<file path="config.mk">
export PLATFORM = ihp-sg13g2
export DESIGN_NAME = sync_up_counter
export DESIGN_NICKNAME = d
export VERILOG_FILES = /design/src/rtl/sync_up_counter_pkg.sv /design/src/rtl/sync_up_counter_prescaler.sv /design/src/rtl/sync_up_counter.sv
export SDC_FILE = /design/constraint.sdc
export NUM_CORES = 1
export LEC_CHECK = 0
export BUFFER_PORTS_ARGS = -buffer_cell sg13g2_buf_2
export CORE_AREA = 18 18 81 84
export CTS_BUF_LIST = sg13g2_buf_16
export DETAILED_ROUTE_END_ITERATION = 12
export DIE_AREA = 0 0 99 102
export GPL_TIMING_DRIVEN = 0
export PLACE_DENSITY = 0.34
export SLEW_MARGIN = 20
export SYNTH_ARGS = -nofsm -noshare
export SYNTH_HDL_FRONTEND = slang
export SYNTH_SLANG_ARGS = --single-unit
</file>
<file path="constraint.sdc">
create_clock -name clk -period 2.4 [get_ports clk]
set_clock_uncertainty 0.1 [all_clocks]
set_input_delay 0.12 -clock clk [delete_from_list [all_inputs] [get_ports clk]]
set_output_delay 0.12 -clock clk [all_outputs]
set_load 0.01 [all_outputs]
</file>
<file path="src/rtl/sync_up_counter_pkg.sv">
// Shared defaults and helpers for the synchronous up counter.
package sync_up_counter_pkg;

  localparam int DEF_WIDTH    = 4;
  localparam int DEF_MAX      = 15;
  localparam int DEF_PRESCALE = 1;

  // Saturate a load value to the terminal count so out-of-range states are never loaded.
  function automatic int clamp_load(input int din, input int max);
    return (din > max) ? max : din;
  endfunction

endpackage

</file>
<file path="src/rtl/sync_up_counter_prescaler.sv">
// Prescaler: emits a one-cycle tick every PRESCALE enabled cycles; holds phase while en is low.
module sync_prescaler #(
  parameter int PRESCALE = 1
) (
  input  logic clk,
  input  logic rst,
  input  logic en,
  input  logic clr,
  output logic tick
);

  generate
    if (PRESCALE == 1) begin : g_bypass
      logic unused_inputs;
      assign unused_inputs = &{1'b0, clk, rst, clr};
      assign tick = en;
    end else begin : g_div
      localparam int CW = $clog2(PRESCALE);
      logic [CW-1:0] phase;

      assign tick = en && (phase == CW'(PRESCALE - 1));

      always_ff @(posedge clk) begin
        if (rst || clr) begin
          phase <= '0;
        end else if (en) begin
          if (tick) phase <= '0;
          else      phase <= phase + CW'(1);
        end
      end
    end
  endgenerate

endmodule

</file>
<file path="src/rtl/sync_up_counter.sv">
// Fully synchronous modulo-(MAX+1) up counter with prescaler, load, compare and sticky overflow.
module sync_up_counter
  import sync_up_counter_pkg::*;
#(
  parameter int WIDTH    = DEF_WIDTH,
  parameter int MAX      = DEF_MAX,
  parameter int PRESCALE = DEF_PRESCALE
) (
  input  logic             clk,
  input  logic             rst,
  input  logic             en,
  input  logic             ld,
  input  logic [WIDTH-1:0] din,
  input  logic [WIDTH-1:0] cmp,
  input  logic             ovf_clr,
  output logic [WIDTH-1:0] z,
  output logic             tc,
  output logic             wrap,
  output logic             match,
  output logic             ovf
);

  generate
    if (MAX > (2 ** WIDTH) - 1) begin : g_bad_max
      $error("sync_up_counter: MAX does not fit in WIDTH bits");
    end
    if (PRESCALE < 1) begin : g_bad_prescale
      $error("sync_up_counter: PRESCALE must be at least 1");
    end
  endgenerate

  localparam logic [WIDTH-1:0] MAX_V = WIDTH'(MAX);

  logic tick;
  logic wrap_set;

  sync_prescaler #(.PRESCALE(PRESCALE)) u_prescaler (
    .clk  (clk),
    .rst  (rst),
    .en   (en),
    .clr  (ld),
    .tick (tick)
  );

  // A load in the wrap cycle suppresses both the wrap pulse and the overflow set.
  assign wrap_set = tick && !ld && (z == MAX_V);

  always_ff @(posedge clk) begin
    if (rst) begin
      z    <= '0;
      wrap <= 1'b0;
    end else if (ld) begin
      z    <= WIDTH'(clamp_load(int'(din), MAX));
      wrap <= 1'b0;
    end else if (tick) begin
      z    <= (z == MAX_V) ? '0 : z + WIDTH'(1);
      wrap <= (z == MAX_V);
    end else begin
      wrap <= 1'b0;
    end
  end

  always_ff @(posedge clk) begin
    if (rst)            ovf <= 1'b0;
    else if (wrap_set)  ovf <= 1'b1;
    else if (ovf_clr)   ovf <= 1'b0;
  end

  assign tc    = (z == MAX_V);
  assign match = (z == cmp);

endmodule

</file>
# Yosys cells after proc, flatten, opt, wreduce, memory -nomap -nowiden
# Index checks and enable logic that the tools add are counted.
[word_totals]
in_bits = 13
word_cells = 18
register_bits = 6
[classes]
reduce_logical = 6
add_sub_neg = 1
muxes = 5
bitwise = 1
eq_ne = 2
[op_table]
columns = ["op", "count"]
rows = [
  ["4-bit two-way mux", 3],
  ["4-bit by 1-bit adder with 4-bit output, second input constant", 1],
  ["4-bit equality test", 1],
  ["4-bit equality test, second input constant", 1],
  ["2-bit nonzero test", 2],
  ["3-bit OR reduction", 1],
  ["1-bit logical AND", 2],
  ["1-bit two-way mux", 2],
  ["1-bit logical NOT", 1],
  ["1-bit NOT", 1],
]

# Longest topological paths before layout
# Gate-level depths: netlist (run 1).
[logic_depth]
ltp_word = 4
depth_mapped = 3

# Hierarchy
# From an unflattened synthesis (run 1), not the netlist that was laid out.
[hier_totals]
cells_unflattened = 36
area_unflattened_um2 = 609.6
[by_module_without_submodules]
columns = ["mod", "cells_each", "area_per_inst_um2", "n_inst", "seq_area_each_um2"]
rows = [
  ["sync_up_counter", 35, 602.4, 1, 293.9],
  ["sync_prescaler", 1, 7.3, 1, 0.0],
]

# Worst setup path before layout (run 1)
# Ideal clock, no wire load.
[synth_path]
path_type = "register -> register"
start = "register z[0]"
end = "register ovf"
stages_incl_launch_ff = 4
setup_ps = 122
path_slack_ps = 1569
n_path_buf = 0
required_time_ps = 2178
t_arrival_ps = 608
period_less_slack_ps = 831
cell_sequence = "dfrbpq_1 > and4_1 > nand3_1 > a21oi_1"
[synth_via]
elab_chain_cells = 3
elab_cells_between_ends = 4
classes_between = "1 x eq/ne; 1 x mux; 2 x reduce/logical"
[synth_rtl]
columns = ["element", "line", "source"]
rows = [
  ["start: declaration", "sync_up_counter.sv:16", "output logic [WIDTH-1:0] z,"],
  ["start signal: assignment", "sync_up_counter.sv:53", "z <= WIDTH'(clamp_load(int'(din), MAX));"],
  ["start signal: assignment", "sync_up_counter.sv:56", "z <= (z == MAX_V) ? '0 : z + WIDTH'(1);"],
  ["4-bit equality test (*)", "sync_up_counter.sv:46", "assign wrap_set = tick && !ld && (z == MAX_V);"],
  ["1-bit logical AND (*)", "sync_up_counter.sv:46", ""],
  ["1-bit two-way mux / 2-bit nonzero test (equally long branches)", "-", ""],
  ["end signal: assignment", "sync_up_counter.sv:64", "if (rst) ovf <= 1'b0;"],
  ["end signal: assignment", "sync_up_counter.sv:65", "else if (wrap_set) ovf <= 1'b1;"],
  ["end signal: assignment", "sync_up_counter.sv:66", "else if (ovf_clr) ovf <= 1'b0;"],
  ["end: declaration", "sync_up_counter.sv:20", "output logic ovf"],
]
# Every way passes the cells marked *; elsewhere a longest branch is shown, timed or not.
# A chain may end at the register's enable or synchronous reset.

# Worst setup path after layout (run 1)
[layout_path]
start = "register z[1]"
end = "output port match"
[layout_via]
elab_chain_cells = 1
[layout_rtl]
columns = ["element", "line", "source"]
rows = [
  ["4-bit equality test", "sync_up_counter.sv:70", "assign match = (z == cmp);"],
  ["end: declaration", "sync_up_counter.sv:19", "output logic match,"],
]
# No other way between the ends.

==> flow_metrics.py, run 1 <==
metrics = {
    "routing": {
        "drt_iter0_markers": 24,
        "drc": 0,
        "via_count": 288,
        "drt-pass1-iter-count": 4,
        "drt-total-wl_mm": 1.42,
        "postRouteAntennaNets": 0,
        "routedWlPerCell_um": 22.5,
        "avgViaCountPerCell": 4.57,
    },
    "cts": {
        "cts_resized": 0,
        "cts_made_buffers": 3,
        "clk_latency_ps": 120,
        "htreeDepth": 1,
        "ctsHoldBuffers": 0,
        "cts_tree": "done",
        "cts_buffer_depth": 2,
        "clkSinkCount": 6,
        "cts_root_buffer": "buf_16",
        "cts_setup_buffers": 0,
        "clk_pin_slew_ps": 20,
    },
    "cells_and_area": {
        "nNetsFinal": 78,
        "syn_to_final_growth_pct": 58.7,
        "fin_cells": 63,
        "antennaDiodeCount": 0,
        "drive_above_1_share_pct": 38.1,
        "num-fill-cells": 299,
    },
    "synthesis": {
        "ys_types": 14,
        "netlist_instances": 35,
        "synth_top_area_cell": "dfrbpq_1",
        "synth-simple-area-share_pct": 16.0,
        "syn-mean-instance-area_um2": 17.2,
        "ys_warn_count": 1,
        "synth_top_cell_area_share_pct": 48.8,
        "synth_area_um2": 602,
        "synth-compound-area-share_pct": 12.0,
        "synthMuxAreaShare_pct": 0,
        "yosys-top-cells-area": "dfrbpq_1 (49%), xor2_1 (17%), a21oi_1 (7.5%), and4_1 (4.8%), o21ai_1 (4.5%)",
        "ys_seq_area_share_pct": 48.8,
        "synth_comb_area_leader": "XOR/XNOR gates",
        "yosysMostFrequentCell": "xor2_1",
        "synthXorXnorAreaFrac_pct": 19.3,
        "ys_seq_elements": 6,
        "synth_commonest_cells": "xor2_1 (7), dfrbpq_1 (6), a21oi_1 (5)",
        "ys.flop_type": "dfrbpq_1",
    },
    "critical_path": {
        "crit_required_ps": 2180,
        "crit_type": "reg2out",
        "slowest_stage": "dfrbpq_1",
        "r2r_cells": 3,
        "worst-path-max-fanout": 6,
        "rr_endpoint": "ovf",
        "end_kind": "primary output",
        "path_cells": "xor2_1, nor4_1, buf_2",
        "cp-start-kind": "register",
        "regToRegSetupSlack_ps": 1510,
        "critPathMaxStageDelay_ps": 230,
        "r2r_start": "z[1]",
        "cp_data_arrival_time_ps": 770,
    },
    "hold_path": {
        "worstHoldStart": "rst",
        "min_path_type": "in2reg",
        "timing.hold.worst_path_depth": 2,
        "whs_endpoint": "z[0]",
    },
    "power": {
        "leakage_nw": 193,
        "powerDensity_nw_per_um2": 413,
        "power_uw": 395,
        "irDropWorstVdd_mv": 2.90,
    },
    "placement": {
        "port_buffers": 20,
        "place_congestion": 0.451,
        "dp.cells": 60,
    },
    "sta": {
        "period_needed_ps": 986,
        "relSlewSlack_pct": 94.6,
        "finalHoldViolCount": 0,
        "fmax_ghz": 1.01,
        "setup_violations": 0,
        "drv_fanout": 0,
        "period_share_pct": 41.1,
        "rsz0062_at_grt": "no",
        "slew_viol_final": 0,
        "setup_tns_ps": 0,
        "tightestPinTransition_ps": 135,
    },
    "grt": {
        "grt_first_pass_wirelength_mm": 2.10,
        "grtUsageTotal_pct": 2.04,
        "antenna_found_initial": 0,
        "grt_max_degree": 9,
        "grt.overflow.total": 0,
        "first_global_vias": 322,
    },
    "floorplanning": {
        "nWellTaps": 0,
        "core_area_um2": 4010,
        "die_y_um": 102,
        "io_pins": 21,
        "die_x_um": 99,
        "die-area_um2": 10100,
        "num_rows": 17,
        "initial_core_util_pct": 15.0,
    },
    "flow_run": {
        "drv_cap": 0,
    },
    "run_status": {
        "status": "finished, final reports clean",
    },
}
[report_power, final]
group	internal [mW]	total [mW]	switching, mW
clock network	0.181	0.222	0.0405
registers	0.141	0.146	0.00496
logic	0.0149	0.0272	0.0123
[through the flow]
step                      utilization [%]  hold WS (ps)  instance area [um^2]  worst slack, ps
after CTS                            23.8          44.1                   956             1390
after detailed placement             20.5           168                   820             1510
after global routing                 23.8          50.5                   956             1340
final                                23.8          43.1                   956             1410
after floorplan                         -          72.7                   639             1570
after global placement               20.5           167                   820             1500
[cells in the final DEF (no fill, tap or decap), drive strengths merged]
master  netlist  layout
a21oi         5       5
and4          2       2
buf           0      23
dfrbpq        6       6
inv           2       2
nand2         3       3
nand2b        1       1
nand3         2       2
nor2          1       1
nor4          1       1
o21ai         3       3
tiehi         1       6
xnor2         1       1
xor2          7       7
[routing by layer]
metal	track usage (%)	routed length [um]	vias to the layer above
Metal2	5.74	799	112
Metal1	-	-	176
Metal3	2.75	618	0
Metal4	0	0	0
Metal5	0	0	-
[worst max-delay path by stage]
stage / startpoint / endpoint / slack [ps] / cells after the start
after floorplan: z[0] / ovf / 1570 / 3
after global routing: z[1] / match / 1340 / 3
after detailed placement: z[0] / ovf / 1510 / 3
final: z[1] / match / 1410 / 3
after global placement: z[0] / ovf / 1500 / 3
after CTS: z[1] / match / 1390 / 3
[cell type report]
type                       instances  area [um^2]  share of cell area, %
sequential                         6          294                   30.7
clock buffer                       3          136                   14.2
inverter                           2         16.3                   1.71
tie                                6         43.5                   4.55
multi-input combinational         26          285                   29.8
timing repair buffer              20          181                   19.0
[kinds of logic (layout without fill, tap and decap cells)]
family	Yosys count	after routing
AO/OA/AOI/OAI	8	8
buffers and inverters	2	25
AND/OR/NAND/NOR	10	10
flip-flops	6	6
XOR/XNOR	8	8
other	1	6
[state kept, by name (all words and copies together), names as in the netlist]
signal and count:
wrap 1, ovf 1, z 4
[critical path: cells and delay by family (launching register included)]
kind | cells | cell delay (ps)
buffers and inverters | 1 | 130
XOR/XNOR | 1 | 130
flip-flops | 1 | 230
AND/OR/NAND/NOR | 1 | 170
Power figures use the tool's default switching activity.
==> run 2: changes to the inputs <==
PLACE_DENSITY = 0.35   (was 0.34)
clock period = 0.9 ns   (was 2.4 ns; I/O delays follow)
==> flow_metrics.py, run 2 (synthesis gave the netlist of run 1 again) <==
metrics = {
    "critical_path": {
        "slowest_stage": "dfrbpq_2",
        "end_kind": "register",
        "path_cells": "and4_1, nand3_1, a21oi_1",
        "critPathMaxStageDelay_ps": 210,
        "r2r_start": "z[1]",
        "cp-start-kind": "register",
        "rr_endpoint": "ovf",
        "worst-path-stages": 3,
        "worst-path-max-fanout": 6,
        "cpLargestDelayFamily": "simple AND/OR/NAND/NOR gates",
        "setup.worst_path.start": "z[1]",
        "crit_required_ps": 790,
        "regToRegSetupSlack_ps": 60,
        "crit_type": "reg2reg",
        "path_buf_inv": 0,
        "cp_data_arrival_time_ps": 730,
        "crit_end": "ovf",
        "r2r_cells": 3,
    },
    "placement": {
        "port_buffers": 20,
        "pre_cts_ws_ps": -8.78,
        "dp.cells": 60,
        "place_congestion": 0.451,
        "place_hpwl_mm": 1.21,
    },
    "floorplanning": {
        "initial_core_util_pct": 15.0,
        "die-area_um2": 10100,
        "num_rows": 17,
        "io_pins": 21,
        "die_y_um": 102,
        "core_area_um2": 4010,
        "nWellTaps": 0,
        "die_x_um": 99,
    },
    "flow_run": {
        "drv_cap": 0,
    },
    "cts": {
        "cts_root_buffer": "buf_16",
        "clkSinkCount": 6,
        "cts_tree": "done",
        "cts_made_buffers": 3,
        "cts_buffer_depth": 2,
        "clk_pin_slew_ps": 20,
        "htreeDepth": 1,
        "clk_latency_ps": 120,
    },
    "cells_and_area": {
        "fin_cells": 69,
        "largest_reg_flops": 4,
        "antennaDiodeCount": 0,
        "layout_commonest_cell": "buf_2",
        "largest-register": "z",
        "syn_to_final_growth_pct": 70.5,
        "drive_above_1_share_pct": 42.0,
        "nNetsFinal": 84,
        "reg_top3": "z x4, ovf x1, wrap x1",
        "final_cell_mix": "buf_2 (20), xor2_1 (7), tiehi (6), a21oi_1 (5), buf_1 (5)",
    },
    "sta": {
        "setup_tns_ps": 0,
        "finalHoldViolCount": 0,
        "relSlewSlack_pct": 96.0,
        "slew_viol_final": 0,
        "fmax_ghz": 1.19,
        "drv_fanout": 0,
        "period_share_pct": 93.5,
        "rsz0062_at_grt": "no",
        "fin_ws_ps": 58.1,
        "tightestPinTransition_ps": 100,
        "period_needed_ps": 842,
        "setup_violations": 0,
    },
    "power": {
        "leakage_nw": 192,
        "irDropWorstVdd_mv": 3.05,
        "powerDensity_nw_per_um2": 1040,
        "power_mw": 1.07,
    },
    "routing": {
        "drt_iter0_markers": 16,
        "postRouteAntennaNets": 0,
        "via_count": 315,
        "routedWlPerCell_um": 21.8,
        "drc": 0,
        "avgViaCountPerCell": 4.57,
        "drt-total-wl_mm": 1.50,
        "drt-pass1-iter-count": 3,
    },
    "grt": {
        "grt.overflow.total": 0,
        "grtUsageTotal_pct": 2.07,
        "grt_first_pass_wirelength_mm": 2.12,
        "grt_max_degree": 9,
        "first_global_vias": 359,
        "antenna_found_initial": 0,
    },
    "hold_path": {
        "min_path_type": "in2reg",
    },
    "run_status": {
        "status": "finished, final reports clean",
    },
}
[run 2: cell count changes in the layout (fill, tap and decap cells not counted)]
cell	previous run	this run
dlygate4sd3_1	0	1
buf_1	0	5
nor4_1	1	0
dfrbpq_2	0	4
nor4_2	0	1
dfrbpq_1	6	2
[run 2: power by group]
| part | total, mW | internal [mW] | switching (mW) |
|---|---|---|---|
| registers | 0.394 | 0.381 | 0.0127 |
| logic | 0.0850 | 0.0474 | 0.0375 |
| clock network | 0.591 | 0.483 | 0.107 |
| total | 1.07 | 0.912 | 0.157 |
[run 2: through the flow]
step                      cell area [um^2]  utilization [%]  hold slack (ps)
final                                 1030             25.6             11.3
after global routing                  1030             25.6             23.0
after CTS                              976             24.3             13.8
after detailed placement               820             20.5             90.5
after global placement                 820             20.5             92.0
after floorplan                        639                -            -2.28
[run 2: what timing repair did]
item / 4_1_cts / 5_1_grt
cloned: 0 / 0
hold buffers: 1 / 0
setup buffers: 0 / 5
resized for setup: 2 / 3
endpoints found under the setup margin: 1 / 2
hold endpoints to repair: 3 / 0
pin swaps: 0 / 1
[run 2: per-layer routing]
| layer | routed length, um | track usage [%] | up-vias |
|---|---|---|---|
| Metal2 | 841 | 5.36 | 128 |
| Metal3 | 661 | 3.12 | 0 |
| Metal1 | - | - | 187 |
| Metal4 | 0 | 0 | 0 |
| Metal5 | 0 | 0 | - |
[run 2: worst min path at each step]
| stage | start | to | slack (ps) | cells past startpoint |
|---|---|---|---|---|
| floorplan | rst | ovf | -2 | 1 |
| global placement | rst | z[0] | 90 | 2 |
| detailed placement | rst | wrap | 90 | 2 |
| CTS | din[0] | z[0] | 10 | 3 |
| global route | din[0] | z[0] | 20 | 3 |
| finish | din[0] | z[0] | 10 | 3 |
[run 2: cell type report]
class                      instances  area [um^2]
inverter                           2         16.3
multi-input combinational         26          296
timing repair buffer              26          234
tie                                6         43.5
clock buffer                       3          136
fill                             282         2980
sequential                         6          301
[run 2: worst min-delay path: stages]
cell,delay [ps]
buf_2,60
nand2_1,30
a21oi_1,60
==> run 3: changes to the inputs <==
--- a/config.mk
+++ b/config.mk
@@ -17,2 +17,3 @@
 export SYNTH_HDL_FRONTEND = slang
+export SYNTH_HIERARCHICAL = 1
 export SYNTH_SLANG_ARGS = --single-unit
==> constraint.sdc (replaced) <==
create_clock -name clk -period 0.9 [get_ports clk]
set_clock_uncertainty 0.1 [all_clocks]
set_input_delay 0 -clock clk [delete_from_list [all_inputs] [get_ports clk]]
set_output_delay 0 -clock clk [all_outputs]
set_load 0.01 [all_outputs]
==> flow_metrics.py, run 3 <==
metrics = {
    "floorplanning": {
        "nWellTaps": 0,
        "core_area_um2": 4010,
        "die_x_um": 99,
        "die-area_um2": 10100,
        "die_y_um": 102,
        "num_rows": 17,
        "io_pins": 21,
        "initial_core_util_pct": 15.2,
    },
    "cells_and_area": {
        "num-fill-cells": 289,
        "stdcell_area_um2": 1090,
        "final_cell_mix": "buf_2 (19), xor2_1 (7), dlygate4sd3_1 (7), tiehi (6), a21oi_1 (5)",
        "largest_reg_flops": 4,
        "reg_top3": "z x4, ovf x1, wrap x1",
        "layout_commonest_cell": "buf_2",
        "syn_to_final_growth_pct": 78.0,
        "drive_above_1_share_pct": 38.6,
        "fin_util_pct": 27.1,
        "nNetsFinal": 85,
        "largest-register": "z",
        "antennaDiodeCount": 0,
    },
    "placement": {
        "port_buffers": 19,
        "place_area_um2": 818,
        "place_congestion": 0.451,
        "place_hpwl_mm": 1.21,
    },
    "critical_path": {
        "cp-start-kind": "register",
        "crit_type": "reg2reg",
        "regToRegSetupSlack_ps": 60,
        "cp_data_arrival_time_ps": 730,
        "end_kind": "register",
        "worst-path-max-fanout": 7,
        "crit_required_ps": 790,
    },
    "cts": {
        "cts_buffer_depth": 2,
        "cts_root_buffer": "buf_16",
        "clk_latency_ps": 120,
        "cts_tree": "done",
        "clkSinkCount": 6,
        "clk_pin_slew_ps": 20,
        "cts_made_buffers": 3,
        "htreeDepth": 1,
    },
    "routing": {
        "via_count": 315,
        "drt-total-wl_mm": 1.46,
        "wl_metal2_um": 818,
        "wl_metal3_um": 641,
        "postRouteAntennaNets": 0,
        "routedWlPerCell_um": 20.8,
        "drt-pass1-iter-count": 2,
        "top_layer_used": "Metal3",
        "drt_iter0_markers": 14,
        "drc": 0,
        "route.metal4.wl_um": 0,
        "avgViaCountPerCell": 4.50,
    },
    "synthesis": {
        "ys_seq_elements": 6,
        "yosys-top-cells-area": "dfrbpq_1 (48%), xor2_1 (17%), a21oi_1 (7.4%), and4_1 (4.8%), o21ai_1 (4.5%)",
        "synth_top_cell_area_share_pct": 48.2,
        "netlist_instances": 36,
        "synth_area_um2": 610,
        "ys_types": 15,
        "syn-mean-instance-area_um2": 16.9,
        "ys.flop_type": "dfrbpq_1",
        "ys_seq_area_share_pct": 48.2,
        "yosysMostFrequentCell": "xor2_1",
        "synth_top_area_cell": "dfrbpq_1",
        "synth_commonest_cells": "xor2_1 (7), dfrbpq_1 (6), a21oi_1 (5)",
        "ys_warn_count": 4,
    },
    "sta": {
        "setup_violations": 0,
        "setup_tns_ps": 0,
        "slew_viol_final": 0,
        "period_needed_ps": 837,
        "drv_fanout": 0,
        "relSlewSlack_pct": 95.7,
        "finalHoldViolCount": 0,
        "fmax_ghz": 1.19,
        "period_share_pct": 93.0,
        "tightestPinTransition_ps": 108,
        "rsz0062_at_grt": "no",
    },
    "grt": {
        "grt_first_pass_wirelength_mm": 2.15,
        "grt_max_degree": 9,
        "antenna_found_initial": 0,
        "first_global_vias": 330,
        "grtUsageTotal_pct": 2.05,
        "grt.overflow.total": 0,
    },
    "power": {
        "p_sw_uw": 162,
        "powerDensity_nw_per_um2": 997,
        "p_seq_share_pct": 36.4,
        "power_mw": 1.08,
        "p_int_uw": 920,
        "irDropWorstVdd_mv": 1.86,
        "p_sw_share_pct": 15.0,
        "clockPowerShare_pct": 55.0,
        "leakage_nw": 188,
        "pwr-share-comb_pct": 8.6,
    },
    "flow_run": {
        "drv_cap": 0,
    },
    "run_status": {
        "status": "finished, final reports clean",
    },
    "hold_path": {
        "min_path_type": "in2reg",
    },
}
run 3: cell types whose count changed after synthesis, sizes merged:
cell,change
buf,+1
run 3: through the flow:
stage,instances,hold WS (ps),setup WS [ps]
6_report,70,67.9,62.8
3_5_place_dp,60,47.9,-0.309
5_1_grt,70,113,4.39
3_3_place_gp,60,46.4,2.40
2_1_floorplan,41,-47.3,69.2
4_1_cts,70,70.8,5.58
run 3: power groups by stage:
stage          Sequential [mW]  Clock (mW)  Combinational, mW
6_report                 0.393       0.595             0.0930
2_1_floorplan            0.392           0             0.0345
3_3_place_gp             0.393           0             0.0723
3_5_place_dp             0.392           0             0.0728
5_1_grt                  0.396       0.614              0.104
4_1_cts                  0.391       0.602             0.0921
run 3: repair_timing:
action,in CTS,in global routing
gates resized for setup,1,3
endpoints found under the setup margin,1,3
hold buffers,7,0
setup buffers,0,0
endpoints found under the hold margin,6,0
run 3: cells by family (layout without fill, tap and decap cells):
logic type	count (synthesis)	after routing	share of synthesized area [%]
other	1	6	1.19
xor gates and xnor gates	8	8	19.0
and+or+nand+nor	10	10	15.8
buffers and inverters	3	32	3.87
AOI/OAI and AO/OA	8	8	11.9
DFF	6	6	48.2
run 3: final cells by class:
type | instances | area [um^2] | share of cell area, %
Buffer | 1 | 7.26 | 0.669
Clock buffer | 3 | 136 | 12.5
Inverter | 2 | 16.3 | 1.51
Multi-Input combinational cell | 26 | 296 | 27.3
Sequential cell | 6 | 299 | 27.6
Tie cell | 6 | 43.5 | 4.01
Timing Repair Buffer | 26 | 287 | 26.4
run 3: worst max-delay path, stage by stage (launching register included):
cell and delay (ps):
dfrbpq_2 220, and4_1 190, nand3_1 110, a21oi_1 90
run 3: path summary, 6_finish.rpt:
| kind | endpoint | start | cells past startpoint |
|---|---|---|---|
| setup / recovery | ovf | z[0] | 3 |
| hold / removal | z[0] | en | 4 |
| setup reg to reg | ovf | z[0] | 3 |
| hold reg to reg | ovf | ovf | 2 |
run 3: routing by layer:
layer	GRT usage [%]	vias to the layer above
Metal1	-	192
Metal4	0	0
Metal2	5.45	123
Metal3	3.01	0
Metal5	0	-
